<file path="config.mk">
export PLATFORM = ihp-sg13g2
export DESIGN_NAME = debug_response_tx
export DESIGN_NICKNAME = d
export VERILOG_FILES = /design/src/rtl/debug_response_tx.sv
export SDC_FILE = /design/constraint.sdc
export NUM_CORES = 1
export LEC_CHECK = 0
export BUFFER_PORTS_ARGS = -buffer_cell sg13g2_buf_2
export CORE_UTILIZATION = 39
export CTS_CLUSTER_SIZE = 4
export DETAILED_ROUTE_END_ITERATION = 10
export GPL_ROUTABILITY_DRIVEN = 0
export GPL_TIMING_DRIVEN = 1
export HOLD_SLACK_MARGIN = 0.12
export PLACE_DENSITY = 0.73
export RECOVER_POWER = 50
export SLEW_MARGIN = 20
export SYNTH_ARGS = -nofsm -noshare
export SYNTH_HDL_FRONTEND = slang
export SYNTH_SLANG_ARGS = --single-unit
</file>
<file path="constraint.sdc">
create_clock -name comm_clock -period 1.5 [get_ports comm_clock]
set_input_delay 0.075 -clock comm_clock [delete_from_list [all_inputs] [get_ports comm_clock]]
set_output_delay 0.075 -clock comm_clock [all_outputs]
set_load 0.02 [all_outputs]
</file>
<file path="src/rtl/debug_response_tx.sv">
// Debug link response transmitter: frames one response record as SYNC, CMD, LEN, payload (MSB first) [, CHECKSUM].
// Optional checksum byte enabled by defining DEBUG_TX_CHECKSUM_EN.
module debug_response_tx #(
    parameter logic [7:0]  SYNC_BYTE = 8'hA5,
    parameter int unsigned MAX_LEN   = 4
) (
    input  logic        comm_clock,
    input  logic        comm_reset,
    input  logic        resp_valid,
    output logic        resp_ready,
    input  logic [7:0]  resp_cmd,
    input  logic [2:0]  resp_len,
    input  logic [31:0] resp_payload,
    output logic        out_valid,
    input  logic        out_ready,
    output logic [7:0]  out_data,
    output logic        busy
);

    localparam logic [2:0] MAX_LEN_C = 3'(MAX_LEN);

`ifdef DEBUG_TX_CHECKSUM_EN
    typedef enum logic [2:0] {IDLE, SYNC, CMD, LEN, PAYLOAD, CHECKSUM} state_t;
`else
    typedef enum logic [2:0] {IDLE, SYNC, CMD, LEN, PAYLOAD} state_t;
`endif

    state_t      state, state_next;
    logic [7:0]  cmd_r;
    logic [2:0]  len_r;
    logic [31:0] payload_r;
    logic [2:0]  cnt_r;
    logic [2:0]  len_clamped;
    logic [7:0]  pay_byte;
    logic        accept;
    logic        fire;
`ifdef DEBUG_TX_CHECKSUM_EN
    logic [7:0]  sum_r;
`endif

    assign resp_ready  = (state == IDLE);
    assign busy        = (state != IDLE);
    assign accept      = resp_valid && resp_ready;
    assign fire        = out_valid && out_ready;
    assign len_clamped = (resp_len > MAX_LEN_C) ? MAX_LEN_C : resp_len;

    // cnt_r counts down from len, so it also indexes the next byte to send
    always_comb begin
        pay_byte = '0;
        case (cnt_r)
            3'd1:    pay_byte = payload_r[7:0];
            3'd2:    pay_byte = payload_r[15:8];
            3'd3:    pay_byte = payload_r[23:16];
            3'd4:    pay_byte = payload_r[31:24];
            default: pay_byte = '0;
        endcase
    end

    always_ff @(posedge comm_clock or posedge comm_reset) begin
        if (comm_reset) begin
            state     <= IDLE;
            cmd_r     <= '0;
            len_r     <= '0;
            payload_r <= '0;
            cnt_r     <= '0;
`ifdef DEBUG_TX_CHECKSUM_EN
            sum_r     <= '0;
`endif
        end else begin
            state <= state_next;
            if (accept) begin
                cmd_r     <= resp_cmd;
                len_r     <= len_clamped;
                payload_r <= resp_payload;
                cnt_r     <= len_clamped;
`ifdef DEBUG_TX_CHECKSUM_EN
                sum_r     <= '0;
`endif
            end else if (fire) begin
                if (state == PAYLOAD && cnt_r != '0)
                    cnt_r <= cnt_r - 3'd1;
`ifdef DEBUG_TX_CHECKSUM_EN
                if (state == CMD || state == LEN || state == PAYLOAD)
                    sum_r <= sum_r + out_data;
`endif
            end
        end
    end

    always_comb begin
        state_next = state;
        out_valid  = 1'b0;
        out_data   = '0;
        case (state)
            IDLE: begin
                if (resp_valid)
                    state_next = SYNC;
            end
            SYNC: begin
                out_valid = 1'b1;
                out_data  = SYNC_BYTE;
                if (out_ready)
                    state_next = CMD;
            end
            CMD: begin
                out_valid = 1'b1;
                out_data  = cmd_r;
                if (out_ready)
                    state_next = LEN;
            end
            LEN: begin
                out_valid = 1'b1;
                out_data  = {5'b0, len_r};
                if (out_ready) begin
                    if (len_r != '0)
                        state_next = PAYLOAD;
                    else
`ifdef DEBUG_TX_CHECKSUM_EN
                        state_next = CHECKSUM;
`else
                        state_next = IDLE;
`endif
                end
            end
            PAYLOAD: begin
                out_valid = 1'b1;
                out_data  = pay_byte;
                if (out_ready && cnt_r <= 3'd1)
`ifdef DEBUG_TX_CHECKSUM_EN
                    state_next = CHECKSUM;
`else
                    state_next = IDLE;
`endif
            end
`ifdef DEBUG_TX_CHECKSUM_EN
            CHECKSUM: begin
                out_valid = 1'b1;
                out_data  = ~sum_r + 8'd1;
                if (out_ready)
                    state_next = IDLE;
            end
`endif
            default: state_next = IDLE;
        endcase
    end

endmodule
</file>
==> results.cfg, run 1 <==
[routing]
wl_per_cell_um = 27.3
via_per_inst = 5.83
wl_metal2_um = 4890
ant_nets = 0
wl_metal4_um = 315
drt-initial-drc-count = 79
dr.pass1.iters = 4
route.detailed.drc = 0
routed_wl_um = 9080
route.metal3.wl_um = 3870
routed-via-count = 1943

[placed_design]
placedCellCount = 270
portBuffers = 57
hpwl_um = 6920

[sta]
drv_slew = 0
finalCriticalPeriod_ns = 1.37
fmax_ghz = 0.732
max_slew_margin = 0.898
drv_fanout = 0
finalSetupViolCount = 0
tightestPinTransition_ns = 0.257
tns_ns = 0
hold_viol = 0
grt_setup_unrepaired = false
hold_slack_ns = 0.173
fin_crit_sh = 0.910
finClkSkew_ns = 0.00414

[global_routing]
grt-ovfl-total = 0
grt_max_degree = 9
grt_first_pass_wirelength_um = 14300
grt_usage = 0.0656
grt_pass1_vias = 2110
antenna_found_initial = 0

[power_and_ir_drop]
p_per_area_nw_per_um2 = 907
max-vdd-ir-drop_uv = 11200
leakagePower_uw = 0.357
power_uw = 5260

[logic_synthesis]
synth_comb_area_leader = multiplexers
postSynthCellCount = 203
seq_area_frac_synth = 0.548
avgSynthCellArea_um2 = 21.6
synthXorXnorAreaFrac = 0.00663
syn_nets = 250
ys_ff_latch = 49
yosysWarnings = 1
synthSimpleGateAreaFrac = 0.110
synth_mux_area_frac = 0.203
synth_compound_area_frac = 0.0774
synth_cell_types = 26
syn-cell-area_um2 = 4380

[worst_setup_path]
crit_buf_inv = 2
crit_path_max_incr_delay_ns = 0.22
cp_top_family = compound AO/OA/AOI/OAI gates
worst_setup_path_start_kind = flip-flop
arrival_ns = 1.29
slowest_stage = mux2_1
cp-end-kind = primary output
crit_type = reg2out
crit_fanout = 7
path_cells = buf_1 > mux2_1 > a221oi_1 > o21ai_1 > buf_2
crit_required_ns = 1.42

[clocking]
cts_buffers = 9
cts_sinks = 49
clk_path_buf_depth = 2
cts_tree = done
cts.reportedPaths.clkPinSlew_ns = 0.05
clk_latency_ns = 0.24
cts-root-buf = buf_4
htreeDepth = 3

[floorplan]
ios = 58
dieArea_um2 = 19900
die_x_um = 141
std_cell_rows = 27
initial_core_util = 0.406
die_height_um = 141
num_tap_cells = 0
coreArea_um2 = 10800

[job]
drv_cap = 0

[status]
status = completed

[finish]
diodes = 0
fin_util = 0.538
finalNetCount = 375
syn2layout_area_growth_pct = 32.5
drive_gt1_frac = 0.219
final_cells = 333

[worst_hold_path]
hp-class = in2async
-- state kept, by name (all words and copies together) (netlist names) --
| name | flops |
|---|---|
| cnt_r | 3 |
| cmd_r | 8 |
| state | 3 |
| payload_r | 32 |
| len_r | 3 |
-- logic make-up (layout without fill, tap and decap cells) --
logic type / Yosys count / after routing
AND/OR/NAND/NOR: 52 / 52
multiplexers: 49 / 49
flip-flops: 49 / 49
AO/OA/AOI/OAI: 33 / 33
buffers and inverters: 18 / 148
XOR/XNOR: 2 / 2
-- worst register-to-register path, delay by kind of cell (launching register included) --
kind,cells,stage delay (ns)
AOI/OAI and AO/OA,2,0.24
buffers and inverters,1,0.17
DFF,1,0.25
and+or+nand+nor,2,0.46
-- metrics by stage --
step / worst slack, ns / instance area (um2)
3_3_place_gp: 0.356 / 4880
2_1_floorplan: 0.360 / 4380
3_5_place_dp: 0.270 / 4880
6_report: 0.134 / 5800
4_1_cts: 0.0968 / 5800
5_1_grt: 0.0112 / 5800
-- synth_stat cells --
master | count | area [um2]
buf_1 | 3 | 21.8
nor4_1 | 2 | 21.8
nand3b_1 | 2 | 25.4
and3_1 | 3 | 38.1
inv_1 | 6 | 32.7
a22oi_1 | 11 | 119
nand2b_1 | 3 | 27.2
nor3_1 | 3 | 27.2
dfrbpq_1 | 49 | 2400
and2_1 | 2 | 18.1
nor2_1 | 4 | 29.0
a21oi_1 | 4 | 36.3
nand4_1 | 3 | 32.7
a221oi_1 | 3 | 43.5
o21ai_1 | 14 | 127
buf_8 | 6 | 142
a21o_1 | 1 | 12.7
nor3_2 | 1 | 16.3
xnor2_1 | 2 | 29.0
mux2_1 | 49 | 889
nand2_1 | 11 | 79.8
buf_4 | 3 | 43.5
nor2_2 | 1 | 10.9
nand3_1 | 4 | 36.3
nor2b_1 | 6 | 54.4
or2_1 | 7 | 63.5
-- worst paths after layout --
kind / from / endpoint / slack [ns] / depth (start not counted)
max: cnt_r[1]$_DFFE_PP0P_ / out_data[1] / 0.13 / 5
min: comm_reset / payload_r[10]$_DFFE_PP0P_ / 0.17 / 2
max reg2reg: state[2]$_DFFE_PP0P_ / cnt_r[1]$_DFFE_PP0P_ / 0.24 / 5
min reg2reg: len_r[2]$_DFFE_PP0P_ / len_r[2]$_DFFE_PP0P_ / 0.32 / 2
max in group asynchronous: comm_reset / payload_r[3]$_DFFE_PP0P_ / 0.79 / 4
min in group comm_clock: len_r[2]$_DFFE_PP0P_ / len_r[2]$_DFFE_PP0P_ / 0.32 / 2
-- metal layers --
metal   GRT usage  part of all wire  vias up
Metal2      0.166              0.54      875
Metal3      0.101              0.43       40
Metal4    0.00351             0.035        0
Metal1          -                 -     1028
Metal5          0                 0        -
-- power breakdown --
group          switching (uW)  internal (uW)  total (uW)
Clock                     295            235         530
Sequential                300           2650        2950
Combinational             797            987        1780
-- repair_timing --
item                                   CTS  global route
setup endpoints to repair                0             4
resized for setup                        0             1
setup buffers                            0             1
hold buffers                            46             0
endpoints found under the hold margin   49             0
-- cells in the final DEF (no fill, tap or decap), types with 2 or more instances in the layout --
master,synthesis,final
a22oi_1,11,11
dlygate4sd3_1,0,46
nand3_1,4,4
nor4_1,2,2
or2_1,7,7
and3_1,3,3
nand4_1,3,3
buf_2,0,58
dfrbpq_1,49,49
buf_1,3,19
nand3b_1,2,2
nor3_1,3,3
a21oi_1,4,4
and2_1,2,2
buf_4,3,12
xnor2_1,2,2
nor2b_1,6,5
o21ai_1,14,14
nor2_1,4,4
nand2_1,11,11
a221oi_1,3,3
mux2_1,49,49
nand2b_1,3,3
inv_1,6,13
-- cell type report --
class                      count  area (um2)
timing repair buffer         126        1460
clock inverter                 7        38.1
inverter                       6        32.7
multi-input combinational    136        1740
fill                         587        4980
clock buffer                   9         131
sequential                    49        2400
Power figures use the tool's default switching activity.
==> inputs of run 2 (changes only) <==
PLACE_DENSITY = default   (was 0.73)
PLACE_DENSITY_LB_ADDON = 0.12   (was default)
==> results.cfg, run 2 (same netlist as run 1, synthesis figures left out) <==
[clocking]
post-cts-setup-buffers = 0
clk_latency_ns = 0.23
cts_tree = done
cts.reportedPaths.clkPinSlew_ns = 0.05
clk_path_buf_depth = 2
cts_sinks = 49
cts-root-buf = buf_4
htreeDepth = 3
cts_buffers = 9

[finish]
drive_gt1_frac = 0.208
largest_reg_flops = 32
reg_top3 = payload_r x32, cmd_r x8
syn2layout_area_growth_pct = 32.4
regMostFlops = payload_r
finalNetCount = 378
final_cell_mix = 59 x buf_2, 49 x mux2_1, 49 x dfrbpq_1, 46 x dlygate4sd3_1, 24 x buf_1
diodes = 0
final_common_cell = buf_2
fill_cells = 600
final_area_um2 = 5800

[sta]
fmax_ghz = 0.733
fin_crit_sh = 0.910
hold_viol = 0
tightestPinTransition_ns = 0.282
finalSetupViolCount = 0
finClkSkew_ns = 0.00351
grt_setup_unrepaired = false
tns_ns = 0
finalCriticalPeriod_ns = 1.36
drv_slew = 0
max_slew_margin = 0.887
drv_fanout = 0

[worst_setup_path]
critical_path.startpoint = cnt_r[1]$_DFFE_PP0P_
crit_type = reg2out
rr_worst_depth = 5
arrival_ns = 1.29
r2r-end = len_r[1]$_DFFE_PP0P_
r2r-start = state[0]$_DFFE_PP0P_
ff2ff_setup_slack_ns = 0.16
cp-end-kind = primary output
crit_required_ns = 1.42
worst_setup_path_start_kind = flip-flop
crit_fanout = 8
crit_end = out_data[3]

[placed_design]
hpwl_um = 6810
portBuffers = 57
place_area_um2 = 4880

[global_routing]
top_usage_layer = Metal2
grt-ovfl-total = 0
grt_max_degree = 9
grtUsagemetal4 = 0
grt_use_metal3 = 0.107
metal2_usage = 0.156
grt_first_pass_wirelength_um = 13800
grt_usage = 0.0645
grt_pass1_vias = 2141
antenna_found_initial = 0

[floorplan]
dieArea_um2 = 19900
die_x_um = 141
coreArea_um2 = 10800
initial_core_util = 0.406
die_height_um = 141
num_tap_cells = 0
ios = 58
std_cell_rows = 27

[worst_hold_path]
hp-class = in2async

[job]
drv_cap = 0

[routing]
ant_nets = 0
routed-via-count = 1879
drt-initial-drc-count = 121
route.detailed.drc = 0
via_per_inst = 5.59
routed_wl_um = 8860
wl_per_cell_um = 26.4
dr.pass1.iters = 4

[power_and_ir_drop]
max-vdd-ir-drop_uv = 14400
p_per_area_nw_per_um2 = 902
leakagePower_uw = 0.352

[status]
status = completed
[run 2: timing repair]
| item | 4_1_cts | 5_1_grt |
|---|---|---|
| hold buffers | 46 | 0 |
| resized for setup | 0 | 1 |
| setup endpoints to repair | 0 | 1 |
| hold endpoints to repair | 49 | 0 |
[run 2: layout make-up]
class                           count  area, um2  share of cell area
Clock buffer                        9        131              0.0225
Multi-Input combinational cell    136       1730               0.299
Clock inverter                      7       38.1             0.00657
Timing Repair Buffer              129       1460               0.252
Sequential cell                    49       2400               0.414
Inverter                            6       32.7             0.00563
[run 2: critical path, stage by stage, from the launching register on]
cell and delay [ns]:
dfrbpq_1 0.21, buf_1 0.21, buf_1 0.18, mux2_1 0.19, a22oi_1 0.09, o21ai_1 0.06, buf_2 0.11
[run 2: per-stage QoR]
stage | total power, uW | cells | utilization | setup WS [ns] | hold slack [ns]
after global placement | 4660 | 274 | 0.453 | 0.289 | 0.265
final | 5230 | 336 | 0.538 | 0.135 | 0.180
after floorplan | 4230 | 203 | - | 0.360 | 0.191
after global routing | 5540 | 336 | 0.538 | 0.0231 | 0.192
after CTS | 5270 | 336 | 0.539 | 0.115 | 0.193
after detailed placement | 4670 | 274 | 0.453 | 0.282 | 0.265
[run 2: how the worst min path moves through the flow]
| stage | slack (ns) | depth (start not counted) | startpoint | to |
|---|---|---|---|---|
| 2_1_floorplan | 0.19 | 2 | resp_len[0] | len_r[0]$_DFFE_PP0P_ |
| 3_3_place_gp | 0.26 | 2 | resp_payload[1] | payload_r[1]$_DFFE_PP0P_ |
| 3_5_place_dp | 0.26 | 2 | resp_payload[1] | payload_r[1]$_DFFE_PP0P_ |
| 4_1_cts | 0.19 | 2 | comm_reset | payload_r[26]$_DFFE_PP0P_ |
| 5_1_grt | 0.19 | 2 | comm_reset | payload_r[26]$_DFFE_PP0P_ |
| 6_report | 0.18 | 2 | comm_reset | payload_r[26]$_DFFE_PP0P_ |
[run 2: layer usage]
layer	wire, um	share of wire
Metal5	0	0
Metal4	75	0.0085
Metal3	4070	0.46
Metal2	4710	0.53
[run 2: power breakdown]
part / total (uW) / switching [uW] / internal (uW)
Clock: 522 / 287 / 235
Combinational: 1790 / 803 / 990
Sequential: 2920 / 266 / 2650
Total: 5230 / 1360 / 3870
